Note: the PDK is modified. The flow below ran on IHP SG13G2 with a modified .lib file, in which the cells' delays, pin capacitances and power were randomly rescaled. The results are therefore not those of the original IHP SG13G2. The other PDK files (.lef, .gds, wire RC) are unchanged.

<file path="src/rtl/cs_frame_packer.sv">
// cs_frame_packer: FWFT sample FIFO with per-frame max/min/sum statistics.
// Ports:
//   clk, reset            clock, synchronous active-high reset
//   y_in, y_valid         sample stream from the CS core
//   out_data, out_valid   FIFO head (FWFT), valid while non-empty
//   out_ready             sink accepts the head this cycle
//   level                 FIFO occupancy 0..DEPTH
//   overflow              sticky: a sample was dropped on a full FIFO
//   frame_done            one-cycle pulse after a frame completes
//   frame_max/min/sum     statistics of the last completed frame
module cs_frame_packer #(
    parameter int DATA_W    = 10,
    parameter int DEPTH     = 16,
    parameter int FRAME_LEN = 8
) (
    input  logic                      clk,
    input  logic                      reset,
    input  logic [DATA_W-1:0]         y_in,
    input  logic                      y_valid,
    output logic [DATA_W-1:0]         out_data,
    output logic                      out_valid,
    input  logic                      out_ready,
    output logic [$clog2(DEPTH):0]    level,
    output logic                      overflow,
    output logic                      frame_done,
    output logic [DATA_W-1:0]         frame_max,
    output logic [DATA_W-1:0]         frame_min,
    output logic [DATA_W+7:0]         frame_sum
);
    localparam int AW = $clog2(DEPTH);
    localparam int CW = FRAME_LEN > 1 ? $clog2(FRAME_LEN) : 1;
    localparam int SW = DATA_W + 8;

    logic [DATA_W-1:0] r_mem [DEPTH];
    logic [AW-1:0]     r_wr, r_rd;
    logic [AW:0]       r_level;
    logic              r_ovf;
    logic [CW-1:0]     r_cnt;
    logic [DATA_W-1:0] r_max, r_min;
    logic [SW-1:0]     r_sum;
    logic              r_done;
    logic [DATA_W-1:0] r_fmax, r_fmin;
    logic [SW-1:0]     r_fsum;

    logic              w_pop, w_push, w_full, w_first, w_last;
    logic [DATA_W-1:0] w_max, w_min;
    logic [SW-1:0]     w_sum;

    assign w_full  = r_level == (AW+1)'(DEPTH);
    assign w_pop   = out_valid && out_ready;
    // A full FIFO still accepts a push when the head leaves in the same cycle.
    assign w_push  = y_valid && (!w_full || w_pop);
    assign w_first = r_cnt == '0;
    assign w_last  = r_cnt == CW'(FRAME_LEN - 1);

    // Next accumulator values including the current sample; a frame's first
    // sample loads directly so no separate clear cycle is needed.
    always_comb begin
        w_max = w_first ? y_in : (y_in > r_max ? y_in : r_max);
        w_min = w_first ? y_in : (y_in < r_min ? y_in : r_min);
        w_sum = w_first ? SW'(y_in) : r_sum + SW'(y_in);
    end

    // Storage carries no reset; stale entries are unreachable once pointers clear.
    always_ff @(posedge clk) begin
        if (w_push)
            r_mem[r_wr] <= y_in;
    end

    always_ff @(posedge clk) begin
        if (reset) begin
            r_wr    <= '0;
            r_rd    <= '0;
            r_level <= '0;
            r_ovf   <= 1'b0;
        end else begin
            if (w_push)
                r_wr <= r_wr + 1'b1;
            if (w_pop)
                r_rd <= r_rd + 1'b1;
            if (w_push && !w_pop)
                r_level <= r_level + 1'b1;
            else if (!w_push && w_pop)
                r_level <= r_level - 1'b1;
            if (y_valid && !w_push)
                r_ovf <= 1'b1;
        end
    end

    always_ff @(posedge clk) begin
        if (reset) begin
            r_cnt  <= '0;
            r_max  <= '0;
            r_min  <= '0;
            r_sum  <= '0;
            r_done <= 1'b0;
            r_fmax <= '0;
            r_fmin <= '0;
            r_fsum <= '0;
        end else begin
            r_done <= y_valid && w_last;
            if (y_valid) begin
                r_max <= w_max;
                r_min <= w_min;
                r_sum <= w_sum;
                r_cnt <= w_last ? '0 : r_cnt + 1'b1;
                if (w_last) begin
                    r_fmax <= w_max;
                    r_fmin <= w_min;
                    r_fsum <= w_sum;
                end
            end
        end
    end

    assign out_valid  = r_level != '0;
    assign out_data   = out_valid ? r_mem[r_rd] : '0;
    assign level      = r_level;
    assign overflow   = r_ovf;
    assign frame_done = r_done;
    assign frame_max  = r_fmax;
    assign frame_min  = r_fmin;
    assign frame_sum  = r_fsum;
endmodule
</file>
<file path="config.mk">
export PLATFORM = ihp-sg13g2
export DESIGN_NAME = cs_frame_packer
export DESIGN_NICKNAME = d
export VERILOG_FILES = /design/src/rtl/cs_frame_packer.sv
export SDC_FILE = /design/constraint.sdc
export NUM_CORES = 1
export LEC_CHECK = 0
export BUFFER_PORTS_ARGS = -buffer_cell sg13g2_buf_4
export CORE_MARGIN = 20
export CORE_UTILIZATION = 55
export DETAILED_ROUTE_END_ITERATION = 12
export GPL_TIMING_DRIVEN = 0
export LIB_FILES = /design/modified/sg13g2_stdcell_typ_1p20V_25C.lib
export PLACE_DENSITY = 0.78
export SKIP_CTS_REPAIR_TIMING = 1
export SYNTH_ARGS = -nofsm -noshare
export SYNTH_HDL_FRONTEND = slang
export SYNTH_SLANG_ARGS = --single-unit
</file>
<file path="constraint.sdc">
create_clock -name clk -period 1.1 [get_ports clk]
set_input_delay 0.22 -clock clk [delete_from_list [all_inputs] [get_ports clk]]
set_output_delay 0.22 -clock clk [all_outputs]
set_load 0.05 [all_outputs]
</file>
<file path="ihp-sg13g2_excerpts/config.mk">
# From ihp-sg13g2/config.mk (excerpt)
# The design's config.mk overrides what is set with ?=.
export DONT_USE_CELLS += \
sg13g2_lgcp_1 \
sg13g2_sighold \
sg13g2_slgcp_1 \
sg13g2_dfrbp_2
export MIN_ROUTING_LAYER    ?= Metal2
export MAX_ROUTING_LAYER    ?= Metal5
</file>
<file path="ihp-sg13g2_excerpts/tech.lef">
# From ihp-sg13g2/lef/sg13g2_tech.lef (excerpt)
LAYER Metal2
  TYPE ROUTING ;
  DIRECTION VERTICAL ;
  PITCH 0.48 ;
  WIDTH 0.20 ;
END Metal2
LAYER Metal3
  TYPE ROUTING ;
  DIRECTION HORIZONTAL ;
  PITCH 0.42 ;
  WIDTH 0.20 ;
END Metal3
LAYER Metal4
  TYPE ROUTING ;
  DIRECTION VERTICAL ;
  PITCH 0.48 ;
  WIDTH 0.20 ;
END Metal4
LAYER Metal5
  TYPE ROUTING ;
  DIRECTION HORIZONTAL ;
  PITCH 0.42 ;
  WIDTH 0.20 ;
END Metal5
# From ihp-sg13g2/lef/sg13g2_stdcell.lef (excerpt)
SITE CoreSite
  CLASS CORE ;
  SIZE 0.48 BY 3.78 ;
END CoreSite
</file>
<file path="ihp-sg13g2_excerpts/setRC.tcl">
# From ihp-sg13g2/setRC.tcl (excerpt)
# kohm/um and pF/um, for estimates until the routed wires are extracted.
set_layer_rc -layer Metal2 -resistance 2.53519E-03 -capacitance 1.69121E-04
set_layer_rc -layer Metal3 -resistance 1.54329E-03 -capacitance 1.82832E-04
set_layer_rc -layer Metal4 -resistance 6.31424E-04 -capacitance 1.66454E-04
set_layer_rc -layer Metal5 -resistance 6.84051E-04 -capacitance 8.57431E-05
set_wire_rc -signal -resistance 2.07259E-03 -capacitance 1.73072E-04
set_wire_rc -clock -resistance 2.48603E-03 -capacitance 1.44812E-04
</file>
<file path="ihp-sg13g2_excerpts/modified/cells.lib">
/* Modified .lib (not the original IHP SG13G2 values) */
/* An excerpt, not the whole library; the values are the modified ones that the flow read. Cells:
   for some kinds of gate, the type with the most instances after synthesis (run 1). It also covers
   part of the worst setup path after synthesis (run 1). Delay tables are given for some arcs of
   that path, cut to the rows and columns near its slews and loads. The other tables are samples,
   cut to their first index points. Other cells, attributes and tables are omitted. */
/* /design/modified/sg13g2_stdcell_typ_1p20V_25C.lib (modified) */
library (sg13g2_stdcell_typ_1p20V_25C) {
  delay_model : table_lookup;
  capacitive_load_unit (1,pf);
  leakage_power_unit : "1pW";
  time_unit : "1ns";
  voltage_unit : "1V";
  input_threshold_pct_fall : 50;
  input_threshold_pct_rise : 50;
  nom_voltage : 1.2;
  output_threshold_pct_fall : 50;
  output_threshold_pct_rise : 50;
  slew_lower_threshold_pct_fall : 20;
  slew_lower_threshold_pct_rise : 20;
  slew_upper_threshold_pct_fall : 80;
  slew_upper_threshold_pct_rise : 80;
  power_lut_template (POWER_7x7ds1) {
    variable_1 : input_transition_time;
    variable_2 : total_output_net_capacitance;
  }
  lu_table_template (TIMING_DELAY_7x7ds1) {
    variable_1 : input_net_transition;
    variable_2 : total_output_net_capacitance;
  }
  power_lut_template (passive_POWER_7x1ds1) {
    variable_1 : input_transition_time;
  }
  cell (sg13g2_a21oi_1) {
    area : 9.072;
    cell_leakage_power : 116.767;
    pin (Y) {
      direction : "output";
      function : "!((A1*A2)+B1)";
      timing () {
        related_pin : "A1";
        timing_sense : negative_unate;
        timing_type : combinational;
        cell_rise (TIMING_DELAY_7x7ds1) {
          index_1 ("0.0186, 0.0966");
          index_2 ("0.001, 0.0234");
          values ( \
            "0.0384664, 0.146536", \
            "0.0595712, 0.173153" \
          );
        }
      }
    }
    pin (A1) {
      direction : "input";
      capacitance : 0.00304406;
    }
    pin (A2) {
      direction : "input";
      capacitance : 0.00307998;
    }
    pin (B1) {
      direction : "input";
      capacitance : 0.00290707;
    }
  }
  cell (sg13g2_and2_1) {
    area : 9.072;
    cell_leakage_power : 213.296;
    pin (X) {
      direction : "output";
      function : "(A*B)";
      timing () {
        related_pin : "A";
        timing_sense : positive_unate;
        timing_type : combinational;
        cell_fall (TIMING_DELAY_7x7ds1) {
          index_1 ("0.174, 0.3294, 0.6408");
          index_2 ("0.039, 0.0648, 0.108");
          values ( \
            "0.186585, 0.238895, 0.326316", \
            "0.216569, 0.269099, 0.356572", \
            "0.259117, 0.311439, 0.398679" \
          );
        }
      }
    }
    pin (A) {
      direction : "input";
      capacitance : 0.00231373;
    }
    pin (B) {
      direction : "input";
      capacitance : 0.00230787;
    }
  }
  cell (sg13g2_buf_1) {
    area : 7.2576;
    cell_leakage_power : 157.753;
    pin (X) {
      direction : "output";
      function : "A";
    }
    pin (A) {
      direction : "input";
      capacitance : 0.00183335;
    }
  }
  cell (sg13g2_buf_2) {
    area : 9.072;
    pin (X) {
      direction : "output";
      function : "A";
      timing () {
        related_pin : "A";
        timing_sense : positive_unate;
        timing_type : combinational;
        cell_fall (TIMING_DELAY_7x7ds1) {
          index_1 ("0.0186, 0.0966");
          index_2 ("0.001, 0.0468, 0.078");
          values ( \
            "0.0488382, 0.0980544, 0.126165", \
            "0.077863, 0.128119, 0.156298" \
          );
        }
      }
    }
    pin (A) {
      direction : "input";
      capacitance : 0.0021216;
    }
  }
  cell (sg13g2_dfrbpq_1) {
    area : 48.9888;
    cell_leakage_power : 459.464;
    pin (Q) {
      direction : "output";
      function : "IQ";
      timing () {
        related_pin : "CLK";
        timing_sense : non_unate;
        timing_type : rising_edge;
        cell_fall (TIMING_DELAY_7x7ds1) {
          index_1 ("0.0186, 0.0966, 0.174");
          index_2 ("0.039, 0.0648");
          values ( \
            "0.141364, 0.174498", \
            "0.16333, 0.196447", \
            "0.177955, 0.211061" \
          );
        }
      }
    }
    pin (CLK) {
      direction : "input";
      capacitance : 0.00249271;
      internal_power () {
        rise_power (passive_POWER_7x1ds1) {
          index_1 ("0.0186, 0.0966");
          values ( \
            "0.0107154, 0.0103407" \
          );
        }
      }
    }
    pin (D) {
      direction : "input";
      capacitance : 0.00127766;
    }
    pin (RESET_B) {
      direction : "input";
      capacitance : 0.00457799;
    }
    ff (IQ,IQN) {
      clear : "RESET_B'";
      clocked_on : "CLK";
      next_state : "D";
    }
  }
  cell (sg13g2_inv_1) {
    area : 5.4432;
    cell_leakage_power : 103.955;
    pin (Y) {
      direction : "output";
      function : "!(A)";
      timing () {
        related_pin : "A";
        timing_sense : negative_unate;
        timing_type : combinational;
        cell_rise (TIMING_DELAY_7x7ds1) {
          index_1 ("0.0186, 0.0966, 0.174");
          index_2 ("0.001, 0.0234");
          values ( \
            "0.01748, 0.0721624", \
            "0.0338584, 0.108272", \
            "0.0420404, 0.136876" \
          );
        }
      }
    }
    pin (A) {
      direction : "input";
      capacitance : 0.00266673;
    }
  }
  cell (sg13g2_mux2_1) {
    area : 18.144;
    cell_leakage_power : 300.534;
    pin (X) {
      direction : "output";
      function : "(!S*A0)+(S*A1)";
      timing () {
        related_pin : "A0";
        timing_sense : positive_unate;
        timing_type : combinational;
        cell_rise (TIMING_DELAY_7x7ds1) {
          index_1 ("0.0186, 0.0966, 0.174");
          index_2 ("0.001, 0.0234");
          values ( \
            "0.0404365, 0.076582", \
            "0.0586134, 0.0949291", \
            "0.0709826, 0.107755" \
          );
        }
      }
      internal_power () {
        related_pin : "S";
        rise_power (POWER_7x7ds1) {
          index_1 ("0.0186, 0.0966, 0.174");
          index_2 ("0.001, 0.0234, 0.039");
          values ( \
            "0.00934907, 0.00974109, 0.00976942", \
            "0.00925499, 0.00962713, 0.00968728", \
            "0.00922286, 0.00952207, 0.00958552" \
          );
        }
      }
    }
    pin (A0) {
      direction : "input";
      capacitance : 0.00241908;
    }
    pin (A1) {
      direction : "input";
      capacitance : 0.00250961;
    }
    pin (S) {
      direction : "input";
      capacitance : 0.00439377;
    }
  }
  cell (sg13g2_nand2_1) {
    area : 7.2576;
    cell_leakage_power : 122.681;
    pin (Y) {
      direction : "output";
      function : "!(A*B)";
    }
    pin (A) {
      direction : "input";
      capacitance : 0.00253962;
    }
    pin (B) {
      direction : "input";
      capacitance : 0.00262075;
    }
  }
  cell (sg13g2_nand2b_1) {
    area : 9.072;
    pin (Y) {
      direction : "output";
      function : "!(!A_N*B)";
      timing () {
        related_pin : "B";
        timing_sense : negative_unate;
        timing_type : combinational;
        cell_fall (TIMING_DELAY_7x7ds1) {
          index_1 ("0.0966, 0.174");
          index_2 ("0.001, 0.0234, 0.039");
          values ( \
            "0.0568873, 0.156208, 0.216548", \
            "0.0701461, 0.184913, 0.248259" \
          );
        }
      }
    }
    pin (A_N) {
      direction : "input";
      capacitance : 0.00197312;
    }
    pin (B) {
      direction : "input";
      capacitance : 0.00266233;
    }
  }
  cell (sg13g2_nor2_1) {
    area : 7.2576;
    cell_leakage_power : 160.042;
    pin (Y) {
      direction : "output";
      function : "!(A+B)";
    }
    pin (A) {
      direction : "input";
      capacitance : 0.0022501;
    }
    pin (B) {
      direction : "input";
      capacitance : 0.0021601;
    }
  }
  cell (sg13g2_nor4_1) {
    area : 10.8864;
    pin (Y) {
      direction : "output";
      function : "!(A+B+C+D)";
      timing () {
        related_pin : "A";
        timing_sense : negative_unate;
        timing_type : combinational;
        cell_rise (TIMING_DELAY_7x7ds1) {
          index_1 ("0.0186, 0.0966, 0.174");
          index_2 ("0.001, 0.0234");
          values ( \
            "0.081109, 0.267821", \
            "0.0988127, 0.286071", \
            "0.110608, 0.299587" \
          );
        }
      }
    }
    pin (A) {
      direction : "input";
      capacitance : 0.00221019;
    }
    pin (B) {
      direction : "input";
      capacitance : 0.00222222;
    }
    pin (C) {
      direction : "input";
      capacitance : 0.00219952;
    }
    pin (D) {
      direction : "input";
      capacitance : 0.00209612;
    }
  }
  cell (sg13g2_o21ai_1) {
    area : 9.072;
    cell_leakage_power : 219.087;
    pin (Y) {
      direction : "output";
      function : "!((A1+A2)*B1)";
      timing () {
        related_pin : "A1";
        timing_sense : negative_unate;
        timing_type : combinational;
        cell_rise (TIMING_DELAY_7x7ds1) {
          index_1 ("0.0186, 0.0966, 0.174");
          index_2 ("0.001, 0.0234, 0.039");
          values ( \
            "0.0501311, 0.16772, 0.248238", \
            "0.0715112, 0.192024, 0.272754", \
            "0.085413, 0.212824, 0.293849" \
          );
        }
      }
      internal_power () {
        related_pin : "B1";
        rise_power (POWER_7x7ds1) {
          index_1 ("0.0186, 0.0966");
          index_2 ("0.001, 0.0234, 0.039");
          values ( \
            "0.00160531, 0.00209212, 0.00208489", \
            "0.00145993, 0.00186839, 0.00190533" \
          );
        }
      }
    }
    pin (A1) {
      direction : "input";
      capacitance : 0.00293325;
    }
    pin (A2) {
      direction : "input";
      capacitance : 0.00290632;
    }
    pin (B1) {
      direction : "input";
      capacitance : 0.00279238;
    }
  }
  cell (sg13g2_or2_1) {
    area : 9.072;
    cell_leakage_power : 143.619;
    pin (X) {
      direction : "output";
      function : "(A+B)";
      timing () {
        related_pin : "A";
        timing_sense : positive_unate;
        timing_type : combinational;
        cell_rise (TIMING_DELAY_7x7ds1) {
          index_1 ("0.0186, 0.0966");
          index_2 ("0.001, 0.0234, 0.039");
          values ( \
            "0.045657, 0.0990962, 0.134277", \
            "0.0757596, 0.129623, 0.164846" \
          );
        }
      }
    }
    pin (A) {
      direction : "input";
      capacitance : 0.00251812;
    }
    pin (B) {
      direction : "input";
      capacitance : 0.00234306;
    }
  }
  cell (sg13g2_tiehi) {
    area : 7.2576;
    cell_leakage_power : 92.9058;
    pin (L_HI) {
      direction : "output";
      function : "1";
    }
  }
  cell (sg13g2_xnor2_1) {
    area : 14.5152;
    cell_leakage_power : 186.976;
    pin (Y) {
      direction : "output";
      function : "!(A^B)";
      timing () {
        related_pin : "A";
        timing_sense : non_unate;
        timing_type : combinational;
        cell_rise (TIMING_DELAY_7x7ds1) {
          index_1 ("0.0186, 0.0966, 0.174");
          index_2 ("0.001, 0.0234");
          values ( \
            "0.0391652, 0.134219", \
            "0.0589952, 0.15738", \
            "0.071314, 0.177384" \
          );
        }
      }
    }
    pin (A) {
      direction : "input";
      capacitance : 0.00494718;
    }
    pin (B) {
      direction : "input";
      capacitance : 0.00447771;
    }
  }
}
</file>
The following results are with the modified .lib, not the original.
Yosys cells after proc, flatten, opt, wreduce, memory -nomap -nowiden
Memory sizes are Yosys's and may differ from the RTL's. A register that Yosys moved wholly into a read port is not among the register bits.
Index checks and enable logic that the tools add are counted.
{ "totals": {"ramBits": 160, "wordCells": 50, "n_memories": 1, "in_bits": 14, "reg_bits": 94} }
{ "memory_table": {"columns": ["name", "words", "word_bits", "read_ports", "rd_clocked_by_memory_dff", "wr", "line", "source"], "rows": [
  ["r_mem", 16, 10, 1, 1, 1, "34", "logic [DATA_W-1:0] r_mem [DEPTH];"]
]} }
{ "op_classes": {"order_cmp": 2, "eq_ne": 2, "reduce_logical": 14, "n_mux": 13, "addsub": 6} }
{ "op_table": {"columns": ["cell", "count"], "rows": [
  ["10-bit 2-to-1 mux", 5],
  ["18-bit by 10-bit adder with 18-bit output", 1],
  ["18-bit 2-to-1 mux", 1],
  ["10-bit > comparator", 1],
  ["10-bit < comparator", 1],
  ["5-bit 2-to-1 mux", 2],
  ["4-bit by 1-bit adder with 4-bit output, second input constant", 2],
  ["4-bit 2-to-1 mux", 2],
  ["1-bit logical AND", 6],
  ["5-bit by 1-bit adder with 5-bit output, second input constant", 1],
  ["5-bit equality test, second input constant", 1],
  ["5-bit nonzero test", 1],
  ["5-bit by 1-bit subtractor with 5-bit output, second input constant", 1],
  ["3-bit by 1-bit adder with 3-bit output, second input constant", 1],
  ["3-bit equality test, second input constant", 1],
  ["1-bit zero test", 3],
  ["3-bit zero test", 1],
  ["3-bit 2-to-1 mux", 1],
  ["1-bit 2-to-1 mux", 2],
  ["2-bit AND reduction", 1],
  ["2-bit nonzero test", 1],
  ["1-bit logical OR", 1]
]} }

Longest topological paths before layout
Gate-level depths: netlist (run 1).
{ "depth": {"depth_word": 8, "mapped_depth": 11} }

Worst setup path after synthesis (run 1)
Ideal clock, no wire load.
{ "synth_path": {"kind": "flip-flop to output port", "startpoint": "register r_level[0], in the netlist level[0]", "endpoint": "output port out_data[0]", "arrival_time_ps": 918, "setup_slack_ps": -38, "required_time_ps": 880, "path_stages_with_launch": 7, "path_cell_list": "dfrbpq_1 -> buf_2 -> nor4_1 -> nand2b_1 -> buf_1 -> buf_1 -> and2_1"} }
{ "synth_between": {"elab_chain_len": 2} }
{ "synth_lines": {"columns": ["item", "line", "source"], "rows": [
  ["start, declared", "36", "logic [AW:0] r_level;"],
  ["start signal, assigned", "82", "r_level <= r_level + 1'b1;"],
  ["start signal, assigned", "84", "r_level <= r_level - 1'b1;"],
  ["5-bit nonzero test", "116", "assign out_valid = r_level != '0;"],
  ["named net out_valid", "21", "output logic out_valid,"],
  ["10-bit 2-to-1 mux", "117", "assign out_data = out_valid ? r_mem[r_rd] : '0;"],
  ["end, declared", "20", "output logic [DATA_W-1:0] out_data,"]
]} }
The timed path passes the listed nets, and every way through them passes these cells.

The excerpt's cells in the synthesized netlist (run 1)
{ "synth_cells_by_type": {"columns": ["lib_cell", "count", "total_area_um2"], "rows": [
  ["dfrbpq_1", 258, 12639.1],
  ["mux2_1", 151, 2739.7],
  ["o21ai_1", 114, 1034.2],
  ["buf_1", 88, 638.7],
  ["nor2_1", 88, 638.7],
  ["nand2_1", 82, 595.1],
  ["a21oi_1", 75, 680.4],
  ["inv_1", 38, 206.8],
  ["xnor2_1", 32, 464.5],
  ["buf_2", 25, 226.8],
  ["and2_1", 18, 163.3],
  ["nand2b_1", 17, 154.2],
  ["or2_1", 11, 99.8],
  ["nor4_1", 6, 65.3],
  ["tiehi", 1, 7.3],
  ["types not in the excerpt (18)", 214, 3835.3],
  ["all cells", 1218, 24189.2]
]} }

Worst setup path after synthesis (run 1), arc by arc
Ideal clock, no wire load.
{ "synth_path_start": {"kind": "flip-flop to output port", "launch_clk_at_ns": 0.0000} }
{ "synth_path_arcs": {"columns": ["lib_cell", "arc", "edges", "in_slew_ns", "load_pF", "cell_delay_ns"], "rows": [
  ["dfrbpq_1", "CLK to Q", "rise to fall", 0.0000, 0.0521, 0.1529],
  ["buf_2", "A to X", "fall to fall", 0.0952, 0.0192, 0.0973],
  ["nor4_1", "A to Y", "fall to rise", 0.0352, 0.0079, 0.1422],
  ["nand2b_1", "B to Y", "rise to fall", 0.1396, 0.0018, 0.0682],
  ["buf_1", "A to X", "fall to fall", 0.0366, 0.0122, 0.0704],
  ["buf_1", "A to X", "fall to fall", 0.0380, 0.0708, 0.1776],
  ["and2_1", "A to X", "fall to fall", 0.1776, 0.0500, 0.2096]
]} }
{ "synth_path_end": {"arrival_time_ns": 0.9182, "required_time_ns": 0.8800, "setup_slack_ns": -0.0382} }

The following results are with the modified .lib, not the original.
==> flow_summary.yaml, run 1 <==
logic_synthesis:
  synth_flop_cell: "dfrbpq_1"
  syn_area_per_cell_um2: 19.9
  ys_seq_area_share_pct: 52.3
  yosysWarningCount: 1
  yosysUniqueCellTypes: 33
  syn-instance-count: 1218
  ys_seq_elements: 258
  synthesis.area_um2: 24200
worst_hold_path:
  holdCritPathClass: "primary input to register"
floorplan:
  die_w_um: 250
  ios: 70
  die_area_um2: 62400
  core_um2: 42700
  n_tap_cell: 0
  start_util_pct: 56.6
  rows: 54
  die_y_um: 250
sta:
  period_minus_slack_ns: 1.13
  max_freq_mhz: 885
  drv_fanout: 0
  worst_pin_slew_ns: 0.265
  finalHoldViolations: 0
  slew_headroom_pct: 89.4
  rsz0062_at_grt: "yes"
  hold_slack_ns: 0.155
  fin_worst_skew_ns: 0.00672
  layout_setup_ws_ns: -0.0298
  finalMaxSlewViolations: 0
  post-route-period-util_pct: 103
  setup_viol: 10
route:
  dr.first_iter.drc_count: 796
  ant_nets: 0
  drc: 0
  vias: 10800
  vias_per_cell: 6.30
  drtPass1Iterations: 5
  wire_per_inst_um: 33.0
  wl_um: 56800
setup_path:
  critPathMaxFanout: 4
  cp.required_ns: 0.88
  crit_arrival_ns: 0.91
  crit_type: "register to output pin"
  r2r_slack_ns: 0.02
  end_kind: "output pin"
  critPathLaunchType: "register"
cells_and_area:
  final_area_um2: 31100
  syn_to_final_growth_pct: 28.7
  n_fill_cell: 1717
  diodes: 0
  layout_commonest_cell: "tiehi"
  final_cell_mix: "tiehi (258), dfrbpq_1 (249), buf_1 (152)"
  drive_gt1_share_pct: 15.6
  num-nets-final: 1726
outcome:
  outcome: "complete, but fails checks"
  violations: "negative setup slack"
grt:
  antenna_found_initial: 0
  grt_max_degree: 9
  grt_pass1_wl_um: 81900
  grt_pass1_vias: 10600
  grt_usage_pct: 11.7
  grt-ovfl-total: 0
power:
  p_switching_mw: 5.81
  swShare_pct: 18.5
  power_density_nw_per_um2: 1010
  p_comb_share_pct: 20.8
  clkPwrFrac_pct: 33.7
  internal-power_mw: 25.5
  p_seq_share_pct: 45.4
  vdd_drop_max_v: 0.0126
  leakage_nw: 1440
place:
  placed_area_um2: 27600
  io_buffers: 58
  dp_hpwl_um: 43200
  globalplace.congestion: 0.493
clocking:
  clock_sinks: 258
  htree_levels: 3
  clock_latency_ns: 0.22
  cts_buffers: 42
  clock-root-buffer: "buf_8"
  clk_path_buf_depth: 3
  tritoncts: "done"
  clk_pin_slew_ns: 0.02
job:
  cap_violations: 0
## layer usage
layer / wire length [um] / part of all wire (%) / GRT usage (%)
Metal4: 3690 / 6.5 / 0.604
Metal2: 28300 / 50 / 28.7
Metal5: 14 / 0.025 / 0
Metal3: 24800 / 44 / 18.5
## layout make-up
type	instances	area, um^2	share of cell area (%)
Buffer	121	1320	4.23
Clock buffer	50	2070	6.66
Tie cell	258	1870	6.01
Sequential cell	258	12700	40.7
Timing Repair Buffer	206	2720	8.74
Inverter	40	236	0.758
Multi-Input combinational cell	785	10300	33.0
## final timing paths
kind	end	cells past startpoint	start
hold / removal	r_mem[0][2]	2	y_in[2]
hold reg to reg	r_mem[7][4]	1	r_mem[7][4]
setup / recovery	out_data[1]	6	register
setup reg to reg	r_mem[11][9]	12	level[3]
## power by group through the flow
stage | clock, mW | sequential (mW) | combinational, mW
floorplan | 0 | 14.2 | 3.71
global placement | 0 | 14.2 | 5.07
detailed placement | 0 | 14.2 | 5.33
CTS | 10.5 | 14.2 | 5.37
global route | 10.9 | 14.3 | 6.86
finish | 10.6 | 14.2 | 6.54
## metrics by stage
stage	util (%)	power, mW	TNS (ns)	setup slack (ns)	instances
floorplan	-	17.9	0	0.0136	1475
global placement	63.0	19.3	-12.71	-0.276	1533
detailed placement	64.7	19.6	-54.81	-0.777	1633
CTS	69.6	30.1	-41.36	-0.530	1683
global route	72.9	32.1	-1.26	-0.0933	1718
finish	72.9	31.4	-0.156	-0.0298	1718
## state kept, by name (all words and copies together), names as in the netlist, named ones only
register / flops
r_max: 10
r_mem: 160
frame_min: 10
r_rd: 4
frame_sum: 18
frame_max: 10
r_min: 10
r_sum: 18
frame_done: 1
r_cnt: 3
overflow: 1
level: 5
r_wr: 4
## Yosys cell counts (24+ instances only)
| cell type | n | area share, % |
|---|---|---|
| a21oi_1 | 75 | 2.8 |
| mux4_1 | 50 | 7.9 |
| o21ai_1 | 114 | 4.3 |
| nand2_1 | 82 | 2.5 |
| mux2_1 | 151 | 11 |
| nor3_1 | 26 | 0.98 |
| dfrbpq_1 | 258 | 52 |
| xnor2_1 | 32 | 1.9 |
| nand3_1 | 24 | 0.90 |
| buf_2 | 25 | 0.94 |
| inv_1 | 38 | 0.86 |
| buf_1 | 88 | 2.6 |
| nor2_1 | 88 | 2.6 |
## cell families after synthesis
kind of cell | Yosys count | synth area share (%)
AND/OR/NAND/NOR | 319 | 11.3
flip-flops | 258 | 52.3
multiplexers | 201 | 19.2
other | 1 | 0.0300
buffers and inverters | 174 | 5.79
XOR/XNOR | 44 | 2.64
AO/OA/AOI/OAI | 221 | 8.77
## worst max-delay path: stages (launching register included)
cell,delay (ns)
dfrbpq_2,0.14
buf_8,0.07
buf_1,0.06
mux4_1,0.15
mux4_1,0.11
and2_2,0.08
buf_8,0.07
(Power assumes the default switching activity.)
==> inputs of run 2 (changes only) <==
--- a/config.mk
+++ b/config.mk
@@ -6,7 +6,6 @@
 export NUM_CORES = 1
 export LEC_CHECK = 0
 export BUFFER_PORTS_ARGS = -buffer_cell sg13g2_buf_4
-export CORE_MARGIN = 20
 export CORE_UTILIZATION = 55
 export DETAILED_ROUTE_END_ITERATION = 12
 export GPL_TIMING_DRIVEN = 0
The following results are with the modified .lib, not the original.
==> run 2 against run 1 <==
  * The run still ends with negative setup slack unresolved
  * Largest cell class unchanged
  * Final cell count down 0.29%
  * Sequential share of layout area decreased by 0.26 points
  * Total power is 0.72% higher
  * Combinational power up 3.4%
  * Worst hold slack got worse by 0.016 ns
  * Die area decreased by 4.0%
  * Flip-flop and latch count stayed put
==> flow_summary.yaml, run 2 (synthesis gave the netlist of run 1 again) <==
cells_and_area:
  regMostFlops: "r_mem"
  largest_reg_flops: 160
  drive_gt1_share_pct: 15.9
  diodes: 0
  final_cell_mix: "tiehi (258), dfrbpq_1 (251), mux2_1 (151)"
  layout_commonest_cell: "tiehi"
  syn_to_final_growth_pct: 29.5
  final_area_um2: 31300
  num-nets-final: 1721
power:
  p_comb_share_pct: 21.4
  swShare_pct: 18.7
  leakage_nw: 1510
  power_density_nw_per_um2: 1010
  p_switching_mw: 5.91
  vdd_drop_max_v: 0.0152
  internal-power_mw: 25.7
  clkPwrFrac_pct: 33.4
  total_power_mw: 31.6
  p_seq_share_pct: 45.2
sta:
  hold_slack_ns: 0.139
  fin_worst_skew_ns: 0.00642
  rsz0062_at_grt: "yes"
  slew_headroom_pct: 90.4
  setup_viol: 18
  drv_fanout: 0
  layout_setup_ws_ns: -0.0389
  max_freq_mhz: 878
  post-route-period-util_pct: 104
  period_minus_slack_ns: 1.14
  worst_pin_slew_ns: 0.240
  finalHoldViolations: 0
  finalMaxSlewViolations: 0
setup_path:
  critPathLaunchType: "register"
  crit_path_max_incr_delay_ns: 0.14
  slowest_stage: "dfrbpq_2"
  cp.required_ns: 0.88
  crit_arrival_ns: 0.92
  path_delay_family: "multiplexers"
  crit_cells: 6
  r2r_slack_ns: -0.01
  path_cells: "buf_8 -> buf_16 -> mux4_1 -> mux4_1 -> and2_2 -> buf_8"
  end_kind: "output pin"
  crit_type: "register to output pin"
  critPathMaxFanout: 8
  r2r_cells: 11
  r2r_start: "level[0]"
  path_buf_inv: 3
  crit-reg2reg-capture: "r_mem[15][8]"
route:
  vias: 11000
  ant_nets: 0
  drtPass1Iterations: 5
  wl_um: 58100
  drc: 0
  wire_per_inst_um: 33.9
  vias_per_cell: 6.39
  dr.first_iter.drc_count: 847
grt:
  grt_usage_pct: 12.2
  grt-ovfl-total: 0
  grt_max_degree: 9
  antenna_found_initial: 0
  grt_pass1_wl_um: 81800
  grt_pass1_vias: 10600
outcome:
  outcome: "complete, but fails checks"
  violations: "negative setup slack"
place:
  dp_hpwl_um: 43100
  placed_area_um2: 27600
  globalplace.congestion: 0.490
  io_buffers: 58
clocking:
  clk_pin_slew_ns: 0.02
  clk_path_buf_depth: 3
  clock-root-buffer: "buf_8"
  tritoncts: "done"
  cts_buffers: 42
  clock_sinks: 258
  clock_latency_ns: 0.22
  htree_levels: 3
floorplan:
  die_w_um: 245
  n_tap_cell: 0
  ios: 70
  start_util_pct: 55.6
  die_area_um2: 59900
  rows: 55
  core_um2: 43500
  die_y_um: 245
worst_hold_path:
  hold_end: "r_mem[0][2]"
  holdCritPathClass: "primary input to register"
  holdPathStages: 2
  holdCritStartpoint: "y_in[2]"
job:
  cap_violations: 0
## run 2: layer usage
layer	global-route usage [%]	share of wire, %	wire [um]	vias up
Metal1	-	-	-	5234
Metal2	29.1	50	29000	5182
Metal3	19.8	43	24900	512
Metal4	0.731	6.7	3920	23
Metal5	0.0529	0.28	164	-
## run 2: power by group through the flow
stage               Sequential [mW]  Combinational (mW)  Clock [mW]
floorplan                      14.2                3.71           0
global placement               14.2                5.07           0
detailed placement             14.2                5.34           0
CTS                            14.2                5.39        10.5
global route                   14.3                7.11        10.9
finish                         14.3                6.76        10.6
## run 2: layout make-up
| cell class | instances | area, um^2 |
|---|---|---|
| plain buffers | 121 | 1360 |
| clock buffers | 50 | 2070 |
| fillers | 1746 | 12200 |
| inverters | 40 | 243 |
| multi-input cells | 785 | 10300 |
| flip-flops and latches | 258 | 12700 |
| tie cells | 258 | 1870 |
| repair buffers | 201 | 2870 |
## run 2: worst max-delay path by stage
| stage | from | to | slack, ns |
|---|---|---|---|
| after global routing | level[0] | out_data[7] | -0.10 |
| after detailed placement | y_in[2] | frame_max[8] | -0.75 |
| after CTS | y_in[2] | frame_max[8] | -0.51 |
| final | register | out_data[4] | -0.04 |
| after floorplan | y_in[4] | frame_max[2] | 0.01 |
| after global placement | y_in[2] | r_min[1] | -0.27 |
## run 2: stage by stage
stage               setup TNS, ns  setup WS, ns  cells  util [%]
floorplan                       0        0.0136   1475         -
global placement           -13.21        -0.274   1533      61.9
detailed placement         -56.44        -0.746   1633      63.5
CTS                        -45.84        -0.512   1683      68.3
global route                -2.11        -0.105   1713      72.0
finish                     -0.304       -0.0389   1713      72.0
==> inputs of run 3 (changes only) <==
--- a/config.mk
+++ b/config.mk
@@ -7,11 +7,11 @@
 export LEC_CHECK = 0
 export BUFFER_PORTS_ARGS = -buffer_cell sg13g2_buf_4
 export CORE_UTILIZATION = 55
+export CTS_CLUSTER_DIAMETER = 50
 export DETAILED_ROUTE_END_ITERATION = 12
 export GPL_TIMING_DRIVEN = 0
 export LIB_FILES = /design/modified/sg13g2_stdcell_typ_1p20V_25C.lib
 export PLACE_DENSITY = 0.78
-export SKIP_CTS_REPAIR_TIMING = 1
 export SYNTH_ARGS = -nofsm -noshare
 export SYNTH_HDL_FRONTEND = slang
 export SYNTH_SLANG_ARGS = --single-unit
The following results are with the modified .lib, not the original.
==> run 3 against run 2 <==
  * Core utilization grew 0.23 points
  * Largest cell class unchanged
  * Critical path depth unchanged
  * Via count decreased by 0.78%
  * The run still ends with negative setup slack unresolved
==> flow_summary.yaml, run 3 (synthesis gave the netlist of run 1 again) <==
outcome:
  outcome: "complete, but fails checks"
  violations: "negative setup slack"
job:
  cap_violations: 0
route:
  drc: 0
  wire_per_inst_um: 33.6
  dr.first_iter.drc_count: 768
  vias: 10900
  drtPass1Iterations: 5
  wl_um: 57900
  vias_per_cell: 6.30
  ant_nets: 0
clocking:
  htree_levels: 3
  clock_latency_ns: 0.23
  clk_pin_slew_ns: 0.02
  clock-root-buffer: "buf_8"
  clock_sinks: 258
  clk_path_buf_depth: 3
  cts_buffers: 49
  tritoncts: "done"
floorplan:
  rows: 55
  start_util_pct: 55.6
  n_tap_cell: 0
  die_w_um: 245
  die_y_um: 245
  ios: 70
  die_area_um2: 59900
  core_um2: 43500
cells_and_area:
  regMostFlops: "r_mem"
  finish.utilization_pct: 72.2
  final_cell_mix: "tiehi (258), dfrbpq_1 (250), mux2_1 (151)"
  drive_gt1_share_pct: 17.1
  largest_reg_flops: 160
  diodes: 0
  syn_to_final_growth_pct: 29.9
  layout_commonest_cell: "tiehi"
  num-nets-final: 1715
sta:
  finalHoldViolations: 0
  rsz0062_at_grt: "yes"
  fin_worst_skew_ns: 0.00848
  post-route-period-util_pct: 104
  slew_headroom_pct: 89.1
  period_minus_slack_ns: 1.14
  finalMaxSlewViolations: 0
  drv_fanout: 0
  worst_pin_slew_ns: 0.274
  layout_setup_ws_ns: -0.0429
  max_freq_mhz: 875
  setup_viol: 10
  hold_slack_ns: 0.138
grt:
  grt_pass1_wl_um: 83300
  grt-ovfl-total: 0
  grt_max_degree: 9
  antenna_found_initial: 0
  grt_pass1_vias: 10800
  grt_usage_pct: 12.4
power:
  leakage_nw: 1480
  power_density_nw_per_um2: 1040
  vdd_drop_max_v: 0.0331
place:
  io_buffers: 58
  globalplace.congestion: 0.490
  dp_hpwl_um: 43100
  pre_cts_ws_ns: -0.746
setup_path:
  crit_path_max_incr_delay_ns: 0.15
  crit_arrival_ns: 0.92
  path_cells: "buf_8 -> buf_16 -> mux4_1 -> mux4_1 -> and2_2 -> buf_8"
  slowest_stage: "mux4_1"
  critPathMaxFanout: 8
  critPathLaunchType: "register"
  crit_type: "register to output pin"
  end_kind: "output pin"
  cp.required_ns: 0.88
worst_hold_path:
  holdCritPathClass: "primary input to register"
==> run 3: cell type report <==
| cell class | instances | area, um^2 |
|---|---|---|
| buffer | 121 | 1330 |
| clock buffer | 56 | 2240 |
| timing repair buffer | 188 | 2690 |
| tie | 258 | 1870 |
| clock inverter | 19 | 127 |
| multi-input combinational | 785 | 10300 |
| inverter | 40 | 236 |
| sequential | 258 | 12700 |
| fill | 1784 | 12100 |
==> run 3: report_power, final <==
group / switching, mW / internal, mW / total, mW
clock: 2.83 / 8.61 / 11.4
sequential: 0.424 / 13.8 / 14.2
combinational: 2.86 / 4.01 / 6.86
total: 6.11 / 26.4 / 32.5
==> run 3: final timing paths <==
check | start | endpoint | slack (ns) | depth (start not counted)
worst max-delay path | register | out_data[6] | -0.04 | 6
worst min-delay path | y_in[2] | r_mem[0][2] | 0.14 | 2
worst max register to register | r_sum[1] | r_sum[14] | 0.01 | 11
worst min register to register | r_mem[14][2] | r_mem[14][2] | 0.17 | 1
==> run 3: metal layers <==
layer   routed length [um]  up-vias  share of wire, %  track usage (%)
Metal5                  85        -              0.15           0.0822
Metal2               29200     5078                51             30.2
Metal1                   -     5264                 -                -
Metal4                3830       14               6.6            0.804
Metal3               24700      510                43             19.7
==> run 3: stage by stage <==
step           instances  cell area [um^2]  total power [mW]  TNS (ns)
3_3_place_gp        1533             26900              19.3    -13.21
4_1_cts             1711             30900              32.0    -0.345
5_1_grt             1725             31400              33.3     -1.15
2_1_floorplan       1475             26100              17.9         0
6_report            1725             31400              32.5    -0.260
3_5_place_dp        1633             27600              19.6    -56.44
==> run 3: timing repair <==
item | 4_1_cts | 5_1_grt
pin swaps | 18 | 27
setup buffers | 10 | 20
endpoints found under the setup margin | 217 | 201
gates resized for setup | 162 | 72
hold buffers | 0 | 0
hold endpoints to repair | 0 | 0
==> run 3: critical path, delay by kind of cell, from the launching register on <==
family / cells / cell delay [ns]
flip-flops: 1 / 0.14
multiplexers: 2 / 0.26
AND/OR/NAND/NOR: 1 / 0.08
buffers and inverters: 3 / 0.21
